$ cat src/rtl/tom_int_pkg.sv
// Shared definitions for the Tom interrupt sequencer: FSM states, widths,
// source indices and the priority-pick helper.
package tom_int_pkg;

    localparam int NSRC_DEF = 5;
    localparam int VEC_W    = 3;

    localparam logic [VEC_W-1:0] VID = 3'd0;
    localparam logic [VEC_W-1:0] GPU = 3'd1;
    localparam logic [VEC_W-1:0] OBJ = 3'd2;
    localparam logic [VEC_W-1:0] TIM = 3'd3;
    localparam logic [VEC_W-1:0] JER = 3'd4;

    typedef enum logic [1:0] {
        IDLE = 2'd0,
        REQ  = 2'd1,
        WAIT = 2'd2
    } state_t;

    // Index 0 is the highest priority, so the lowest set bit wins.
    function automatic logic [VEC_W-1:0] lowest_idx(input logic [7:0] req);
        logic [VEC_W-1:0] idx;
        idx = {VEC_W{1'b0}};
        for (int i = 7; i >= 0; i--) begin
            if (req[i]) idx = VEC_W'(i);
            else        idx = idx;
        end
        return idx;
    endfunction

endpackage

$ cat src/rtl/tom_intlatch.sv
// One pending bit with set-over-clear priority.
// TOM_INTCTL_EDGE_EN selects rising-edge detection; otherwise the source is level sensitive.
module tom_intlatch
    import tom_int_pkg::*;
(
    input  logic clk,
    input  logic reset,
    input  logic src,
    input  logic clr,
    output logic pend
);

    logic pend_r;
    logic event_s;

`ifdef TOM_INTCTL_EDGE_EN
    logic src_q_r;

    // Source history for edge detection.
    always_ff @(posedge clk or posedge reset) begin
        if (reset) src_q_r <= 1'b0;
        else       src_q_r <= src;
    end

    assign event_s = src & ~src_q_r;
`else
    assign event_s = src;
`endif

    // Pending bit: a new event beats any clear in the same cycle.
    always_ff @(posedge clk or posedge reset) begin
        if (reset)        pend_r <= 1'b0;
        else if (event_s) pend_r <= 1'b1;
        else if (clr)     pend_r <= 1'b0;
        else              pend_r <= pend_r;
    end

    assign pend = pend_r;

endmodule

$ cat src/rtl/tom_intctl.sv
// Tom interrupt sequencer top: mask register, priority pick and irq/ack FSM.
// Optional macro TOM_INTCTL_EDGE_EN makes source inputs edge sensitive.
module tom_intctl
    import tom_int_pkg::*;
#(
    parameter int NSRC = NSRC_DEF
) (
    input  logic             clk,
    input  logic             reset,
    input  logic [NSRC-1:0]  src,
    input  logic             mask_wr,
    input  logic [NSRC-1:0]  mask_d,
    input  logic             clr_wr,
    input  logic [NSRC-1:0]  clr_d,
    input  logic             ack,
    output logic             irq,
    output logic [VEC_W-1:0] vec,
    output logic [NSRC-1:0]  pend,
    output logic [NSRC-1:0]  mask
);

    state_t            state_r, state_nx;
    logic [VEC_W-1:0]  vec_r, vec_nx;
    logic              irq_r, irq_nx;
    logic [NSRC-1:0]   mask_r;
    logic [NSRC-1:0]   pend_s;
    logic [NSRC-1:0]   clr_s;
    logic [7:0]        req_ext_s;
    logic              ack_clr_s;

    assign ack_clr_s = (state_r == REQ) & ack;

    for (genvar g = 0; g < NSRC; g++) begin : g_src
        assign clr_s[g] = (clr_wr & clr_d[g]) | (ack_clr_s & (vec_r == VEC_W'(g)));

        tom_intlatch u_latch (
            .clk   (clk),
            .reset (reset),
            .src   (src[g]),
            .clr   (clr_s[g]),
            .pend  (pend_s[g])
        );
    end

    // Enabled requests widened to the priority helper's fixed width.
    always_comb begin
        req_ext_s             = 8'h00;
        req_ext_s[NSRC-1:0]   = pend_s & mask_r;
    end

    // Next-state logic; vec only moves when a new request is launched.
    always_comb begin
        state_nx = state_r;
        vec_nx   = vec_r;
        case (state_r)
            IDLE: begin
                if (|req_ext_s) begin
                    state_nx = REQ;
                    vec_nx   = lowest_idx(req_ext_s);
                end else begin
                    state_nx = IDLE;
                end
            end
            REQ: begin
                if (ack) state_nx = WAIT;
                else     state_nx = REQ;
            end
            WAIT: begin
                if (!ack) state_nx = IDLE;
                else      state_nx = WAIT;
            end
            default: state_nx = IDLE;
        endcase
        irq_nx = (state_nx == REQ);
    end

    // FSM and registered outputs.
    always_ff @(posedge clk or posedge reset) begin
        if (reset) begin
            state_r <= IDLE;
            vec_r   <= {VEC_W{1'b0}};
            irq_r   <= 1'b0;
        end else begin
            state_r <= state_nx;
            vec_r   <= vec_nx;
            irq_r   <= irq_nx;
        end
    end

    // Enable mask; writes never touch the pending bits.
    always_ff @(posedge clk or posedge reset) begin
        if (reset)        mask_r <= {NSRC{1'b0}};
        else if (mask_wr) mask_r <= mask_d;
        else              mask_r <= mask_r;
    end

    assign irq  = irq_r;
    assign vec  = vec_r;
    assign pend = pend_s;
    assign mask = mask_r;

endmodule

$ cat config.mk
export PLATFORM = ihp-sg13g2
export DESIGN_NAME = tom_intctl
export DESIGN_NICKNAME = d
export VERILOG_FILES = /design/src/rtl/tom_int_pkg.sv /design/src/rtl/tom_intlatch.sv /design/src/rtl/tom_intctl.sv
export SDC_FILE = /design/constraint.sdc
export NUM_CORES = 1
export LEC_CHECK = 0
export ABC_CLOCK_PERIOD_IN_PS = 800
export BUFFER_PORTS_ARGS = -buffer_cell sg13g2_buf_2
export CELL_PAD_IN_SITES_DETAIL_PLACEMENT = 0
export CELL_PAD_IN_SITES_GLOBAL_PLACEMENT = 1
export CORE_MARGIN = 18
export CORE_UTILIZATION = 33
export CTS_CLUSTER_SIZE = 5
export DETAILED_ROUTE_END_ITERATION = 10
export HOLD_SLACK_MARGIN = 0.02
export PLACE_DENSITY_LB_ADDON = 0.1
export REMOVE_ABC_BUFFERS = 1
export SYNTH_ARGS = -nofsm -noshare
export SYNTH_HDL_FRONTEND = slang
export SYNTH_SLANG_ARGS = --single-unit
export TNS_END_PERCENT = 30
$ cat constraint.sdc
create_clock -name clk -period 0.8 [get_ports clk]
set_clock_uncertainty 0.05 [all_clocks]
set_input_delay 0.08 -clock clk [delete_from_list [all_inputs] [get_ports clk]]
set_output_delay 0.08 -clock clk [all_outputs]
set_load 0.005 [all_outputs]
==> results.md, run 1 <==
* Number of well taps at 0
* Max-fanout violation count at 0
* Root buffer cell: buf_2
* Flop and latch count out of synthesis at 15
* Synth top cells by count: 15 x dfrbpq_1, 8 x inv_1, 6 x nand2_1
* Buffer count from post-CTS setup fixing at 0
* Aggregate routed wire length at approximately 2900 um
* Setup repair after global routing missed its margin: true
* Width of the die at 98.9 um
* Wire length of the first global-routing pass at 4450 um
* Initial Utilization at 0.346
* Data required time of the worst path at roughly 0.8 ns
* Starting DRC count in detailed routing at 49
* Number of buffers created by CTS at 5
* Hold Path Stages at 2
* Post-detailed-placement half-perimeter wirelength at roughly 2400 um
* Fraction of the yosys area taken by sequential cells at 0.563
* Kind of cell adding the most delay to the critical path: simple AND/OR/NAND/NOR gates
* Via count of the first global-routing pass at 709
* Max H-tree Level at 2
* Reg-to-reg setup timing slack at -0.06 ns
* Endpoint class of the critical path: register
* Fraction of layout instances using a drive strength above 1 at 0.336
* Hold path startpoint: mask_d[2]
* Worst-case reg-to-reg path depth at 4
* DRC violations left at 0
* Xor/xnor cell area share of the yosys netlist at 0.0111
* Final Hold Violating Endpoints at 0
* Number of placement rows at 16
* F_max at between 1000 and 1500 MHz
* Final worst path period need at 0.857 ns
* Setup-failing EPs final at 7
* Signed area change from the synthesized netlist to the final layout at 41.4%
* Complex-gate fraction of the synthesized area at 0.128
* Post-cts resize count at 0
* Count of mapped cells out of synthesis at between 70 and 80
* Post-layout net count at around 150
* Peak supply drop at 5540 uV
* Max-slew violation total from the final report at 0
* Worst Path Buf+Inv at 0
* Total gr overflow at 0
* Final antenna-violating net count at 0
* Number of warnings printed during yosys synthesis at 1
* Dominant synthesized flop cell: dfrbpq_1
* Worst-Skew Late Latency at between 0.15 and 0.2 ns
* Critical Path Start Type: register
* Violated checks: setup timing
* Global Route Usage Sum at 0.0451
* Overall power at roughly 0.0022 W
* Initial antenna violation count at 0
* CP cell instances: nand3b_1 -> nor3_2 -> a221oi_1 -> or2_1
* Critical path start-end classification: reg -> reg
* Count of max-cap constraint violations at 0
* Routed len/inst at about 23 um
* Clock sinks at 15
* Number of I/O port buffers at 33
* Most repeated cell in the gate-level netlist after synthesis: dfrbpq_1
* Netlist cell types at 20
* Placeable core region at between 3000 and 4000 sq um
* Clock-pin slew on the worst setup and hold paths at around 0.050 ns
* CP Max Fanout at 2
* Leakage power at 131 nW
* Placed instance count at around 120
* CTS tree: built
* Actual transition at the worst max-transition pin at 0.186 ns
* Proportion of netlist area held by the largest area contributor at 0.563
* Sum of negative setup slack at -0.224 ns
* Slowest cell on the critical path: dfrbpq_1
* R2r startpoint: state_r[1]$_DFF_PP0_
* Synthesized area per cell at ~18 sq um
* Cell Pwr Density at 1170 nW/um^2
* Clock tree buffer depth at 2
* Total standard cell area after synthesis at 1310 sq um
* ANT cells at 0
* Cell taking the most area after synthesis: dfrbpq_1
* Slew margin rel. at 0.926
* Largest net degree at the start of global routing at 9
* Worst path setup slack after routing at -0.0572 ns
* DIE HEIGHT at 98.9 um
* Vias at around 630
* Portion of netlist area occupied by mux cells at 0.0695
* Average via count per standard cell at a little under 5
* Share of the clock period used by the worst path after layout at 1.07
* Hold/Removal Path Class: in -> reg
* Final Core Density at 0.489
* Arrival @ worst endpoint at roughly 0.88 ns
* Worst stage delay on the critical path at about 0.19 ns
* Die footprint at 9790 sq um
* Weighted congestion reported at the end of routability-driven placement at 0.491
* Hold Path Sink: mask[2]$_DFFE_PP0P_
* Iteration count of the initial detailed-routing pass at 4
* Worst reg2reg path endpoint: g_src[0].u_latch.pend$_DFFE_PP0P_
* Number of top-level pins at 34
* Layout Cells excl Fill at between 100 and 150
* Most area-consuming cells after synthesis: dfrbpq_1 56%, mux2_1 6.9%, a221oi_1 5.6%, or2_1 3.5%, inv_1 3.3%
* Simple-gate share of the synthesized area at 0.168
* Dominant combinational cell family by area after synthesis: simple AND/OR/NAND/NOR gates
* Status: complete, but fails checks
==> layout make-up <==
type	instances	area, sq um
repair buffers	55	526
inverters	8	43.5
clock buffers	5	45.4
multi-input cells	44	492
clock inverters	1	5.44
flip-flops and latches	15	735
fillers	229	1930
==> stage by stage <==
stage                     hold slack (ns)  instance area [sq um]  setup WS (ns)
after floorplan                     0.117                   1270        -0.0221
after global placement              0.195                   1680        -0.0439
after detailed placement            0.196                   1680        -0.0495
after CTS                          0.0222                   1800        -0.0706
after global routing               0.0267                   1850         -0.111
final                              0.0385                   1850        -0.0572
==> kinds of logic (layout without fill, tap and decap cells) <==
group,after synthesis,count (layout)
AOI/OAI and AO/OA,14,14
xor gates and xnor gates,1,1
buffers and inverters,13,69
DFF,15,15
muxes,5,5
and+or+nand+nor,24,24
==> power breakdown <==
part,internal (W),total (W),switching [W]
combinational,0.000314,0.000580,0.000266
sequential,0.00121,0.00129,0.0000859
clock,0.000127,0.000291,0.000164
total,0.00165,0.00216,0.000516
==> placed cells by master, fill, tap and decap left out <==
master / instances
or2_1: 5
nand2_1: 6
a21o_1: 2
dlygate4sd3_1: 7
xor2_1: 1
nand3b_1: 2
mux2_1: 5
dfrbpq_1: 15
nor2_1: 3
nor3_2: 1
and2_1: 1
o21ai_1: 2
inv_1: 9
buf_2: 40
nor2b_1: 1
nor2_2: 1
a21oi_1: 2
a221oi_1: 5
nand3_1: 3
buf_1: 13
a22oi_1: 3
or2_2: 1
==> state kept, by name (all words and copies together), names as in the netlist <==
signal              cells
vec                     3
mask                    5
g_src.u_latch.pend      5
state_r                 2
==> repair_timing <==
item | in CTS | in global routing
hold endpoints to repair | 4 | 3
endpoints found under the setup margin | 7 | 9
pin swaps | 0 | 3
hold buffers | 4 | 3
==> routing by layer <==
layer	vias to the layer above	routed length [um]	track usage
Metal1	368	-	-
Metal2	256	1640	0.119
Metal3	8	1210	0.0678
Metal4	0	34	0
Metal5	-	0	0
==> worst max path at each step <==
stage	start	to	slack (ns)	cells after the start
2_1_floorplan	state_r[0]$_DFF_PP0_	g_src[0].u_latch.pend$_DFFE_PP0P_	-0.02	4
3_3_place_gp	state_r[1]$_DFF_PP0_	g_src[0].u_latch.pend$_DFFE_PP0P_	-0.04	4
3_5_place_dp	state_r[1]$_DFF_PP0_	g_src[0].u_latch.pend$_DFFE_PP0P_	-0.05	4
4_1_cts	state_r[1]$_DFF_PP0_	g_src[0].u_latch.pend$_DFFE_PP0P_	-0.07	4
5_1_grt	state_r[1]$_DFF_PP0_	g_src[3].u_latch.pend$_DFFE_PP0P_	-0.11	4
6_report	state_r[1]$_DFF_PP0_	g_src[0].u_latch.pend$_DFFE_PP0P_	-0.06	4
No activity file was read; power rests on OpenSTA's default activity.
==> inputs of run 2 (changes only) <==
GPL_TIMING_DRIVEN = 0   (was not set)
==> run 2 against run 1 <==
Utilization shrank 2.5 points. Critical path depth unchanged. Final cell count fell by 9.4%. First-iteration DRC count is 35% lower. Fmax shrank 1.1%. The run still ends with setup timing unresolved. Clock power barely moved. Cell area down 5.2%. Die area did not move. Critical endpoint is now vec[0]$_DFFE_PP0P_.
==> results.md, run 2 (synthesized netlist as in run 1, its figures left out) <==
* Status: complete, but fails checks
* Violated checks: setup timing
* Fraction of layout instances using a drive strength above 1 at 0.371 (+0.0348)
* Wire length of the first global-routing pass at 4330 um (-2.6%)
* Highest-count cells in the layout ignoring fill and taps: 38 x buf_2, 13 x dfrbpq_1, 9 x inv_1, 6 x nand2_1, 6 x dlygate4sd3_1
* Count of max-cap constraint violations at 0 (unchanged)
* Number of buffers created by CTS at 5 (unchanged)
* Number of well taps at 0 (unchanged)
* Part of the power in combinational logic at 0.248 (-0.020)
* Number of top-level pins at 34 (unchanged)
* Signed area change from the synthesized netlist to the final layout at 34.0%
* Data required time of the worst path at 0.81 ns (about the same)
* Max-slew violation total from the final report at 0 (unchanged)
* Post-layout net count at 137 (-8.1%)
* Number of I/O port buffers at 33 (unchanged)
* DRC violations left at 0 (unchanged)
* Slew margin rel. at 0.908 (-0.0181)
* Instance area at placement at 1580 sq um (-5.8%)
* Final worst path period need at 0.867 ns (+0.00986 ns)
* Share of the clock period used by the worst path after layout at 1.08 (+0.0123)
* Hold/Removal Path Class: in -> reg
* Total of fill cells in the finished design at 245 (+7.0%)
* Internal power at 0.00163 W (-1.2%)
* Clock network power share at 0.135 (about the same)
* Die footprint at 9790 sq um (unchanged)
* Largest net degree at the start of global routing at 9 (unchanged)
* Setup-failing EPs final at 8 (+1)
* Via count of the first global-routing pass at 674 (-4.9%)
* Clock-pin slew on the worst setup and hold paths at 0.05 ns (about the same)
* Worst-Skew Late Latency at 0.18 ns (about the same)
* Clock tree buffer depth at 2 (unchanged)
* Reg-to-reg setup timing slack at -0.07 ns (about the same)
* Max H-tree Level at 2 (unchanged)
* Switching portion of total power at 0.235 (-0.00372)
* ANT cells at 0 (unchanged)
* Leading cell type in the layout, fill and taps excluded: buf_2
* Cell Pwr Density at 1220 nW/um^2 (+3.8%)
* Endpoint class of the critical path: register
* Clock sinks at 15 (unchanged)
* Average via count per standard cell at 5.15 (+4.2%)
* Width of the die at 98.9 um (unchanged)
* F_max at 1150 MHz (-1.1%)
* Worst Hold Slack at 0.0456 ns (+0.00703 ns)
* Wire length on Metal2 at 1570 um (-4.6%)
* Post-detailed-placement half-perimeter wirelength at 2220 um (-7.1%)
* Wire length on Metal3 at 1190 um (-1.1%)
* Peak supply drop at 4690 uV (-15%)
* Slowest cell on the critical path: dfrbpq_2
* Global Route Usage Sum at 0.0442 (-0.000884)
* Final Core Density at 0.464 (-0.0255)
* Final std cell area, no fill at 1750 sq um (-5.2%)
* Weighted congestion reported at the end of routability-driven placement at 0.505 (+2.9%)
* Root buffer cell: buf_2
* DIE HEIGHT at 98.9 um (unchanged)
* Setup repair after global routing missed its margin: true
* CP cell instances: buf_1 -> or2_2 -> a221oi_1 -> a21o_1
* Leakage power at 133 nW (+2.1%)
* Iteration count of the initial detailed-routing pass at 2 (-2)
* Critical Path Start Type: register
* Routed len/inst at 23.8 um (+5.8%)
* Final antenna-violating net count at 0 (unchanged)
* Critical path start-end classification: reg -> reg
* Max-fanout violation count at 0 (unchanged)
* Initial Utilization at 0.346 (unchanged)
* Vias at 597 (-5.5%)
* Worst stage delay on the critical path at 0.19 ns (about the same)
* Initial antenna violation count at 0 (unchanged)
* Switching pwr at 0.000500 W (-3.2%)
* Final Hold Violating Endpoints at 0 (unchanged)
* Metal4 Routed Length at 4 um (-88%)
* Aggregate routed wire length at 2760 um (-4.1%)
* Share of total power in sequential cells at 0.617 (+0.020)
* Placeable core region at 3770 sq um (unchanged)
* Kind of cell adding the most delay to the critical path: compound AO/OA/AOI/OAI gates
* CTS tree: built
* Starting DRC count in detailed routing at 32 (-35%)
* Arrival @ worst endpoint at 0.88 ns (about the same)
* Worst Path Buf+Inv at 1 (+1)
* CP Max Fanout at 6 (+4)
* Number of placement rows at 16 (unchanged)
* Total gr overflow at 0 (unchanged)
* Actual transition at the worst max-transition pin at 0.231 ns (+0.0453 ns)
* Worst path setup slack after routing at -0.0670 ns (-0.00986 ns)
==> run 2: worst paths after layout <==
check,to,start,cells past startpoint
min in group asynchronous,vec[1]$_DFFE_PP0P_,reset,3
max in group asynchronous,g_src[0].u_latch.pend$_DFFE_PP0P_,reset,3
hold / removal,mask[2]$_DFFE_PP0P_,mask_d[2],2
setup reg to reg,vec[0]$_DFFE_PP0P_,state_r[0]$_DFF_PP0_,4
hold reg to reg,mask[4]$_DFFE_PP0P_,mask[4]$_DFFE_PP0P_,1
setup / recovery,vec[0]$_DFFE_PP0P_,state_r[0]$_DFF_PP0_,4
==> run 2: power by group through the flow <==
stage | Clock, W | Combinational [W] | Sequential [W]
5_1_grt | 0.000339 | 0.000600 | 0.00133
6_report | 0.000288 | 0.000527 | 0.00131
2_1_floorplan | 0 | 0.000267 | 0.00132
3_3_place_gp | 0 | 0.000466 | 0.00134
4_1_cts | 0.000302 | 0.000538 | 0.00131
3_5_place_dp | 0 | 0.000462 | 0.00135
==> run 2: area by class of cell <==
| type | count | area (sq um) | share of cell area |
|---|---|---|---|
| flip-flops and latches | 15 | 738 | 0.422 |
| inverters | 8 | 43.5 | 0.0249 |
| multi-input cells | 44 | 492 | 0.281 |
| repair buffers | 43 | 426 | 0.244 |
| clock inverters | 1 | 5.44 | 0.00311 |
| clock buffers | 5 | 45.4 | 0.0259 |
==> run 2: metrics by stage <==
step	setup slack, ns	setup TNS [ns]	std cells	power, W
finish	-0.0670	-0.342	116	0.00213
global route	-0.154	-1.06	116	0.00227
CTS	-0.0991	-0.508	116	0.00215
detailed placement	-0.124	-0.664	102	0.00181
global placement	-0.122	-0.629	100	0.00181
floorplan	-0.0221	-0.0690	67	0.00159
==> run 2: layer usage <==
| layer | track usage | vias up | share of wire |
|---|---|---|---|
| Metal1 | - | 345 | - |
| Metal2 | 0.114 | 250 | 0.57 |
| Metal3 | 0.0686 | 2 | 0.43 |
| Metal4 | 0 | 0 | 0.0014 |
| Metal5 | 0 | - | 0 |
==> run 2: timing repair <==
action | CTS | global route
setup buffers | 2 | 0
hold buffers | 6 | 0
endpoints found under the hold margin | 6 | 0
pin swaps | 3 | 3
resized for setup | 2 | 0
endpoints found under the setup margin | 7 | 10
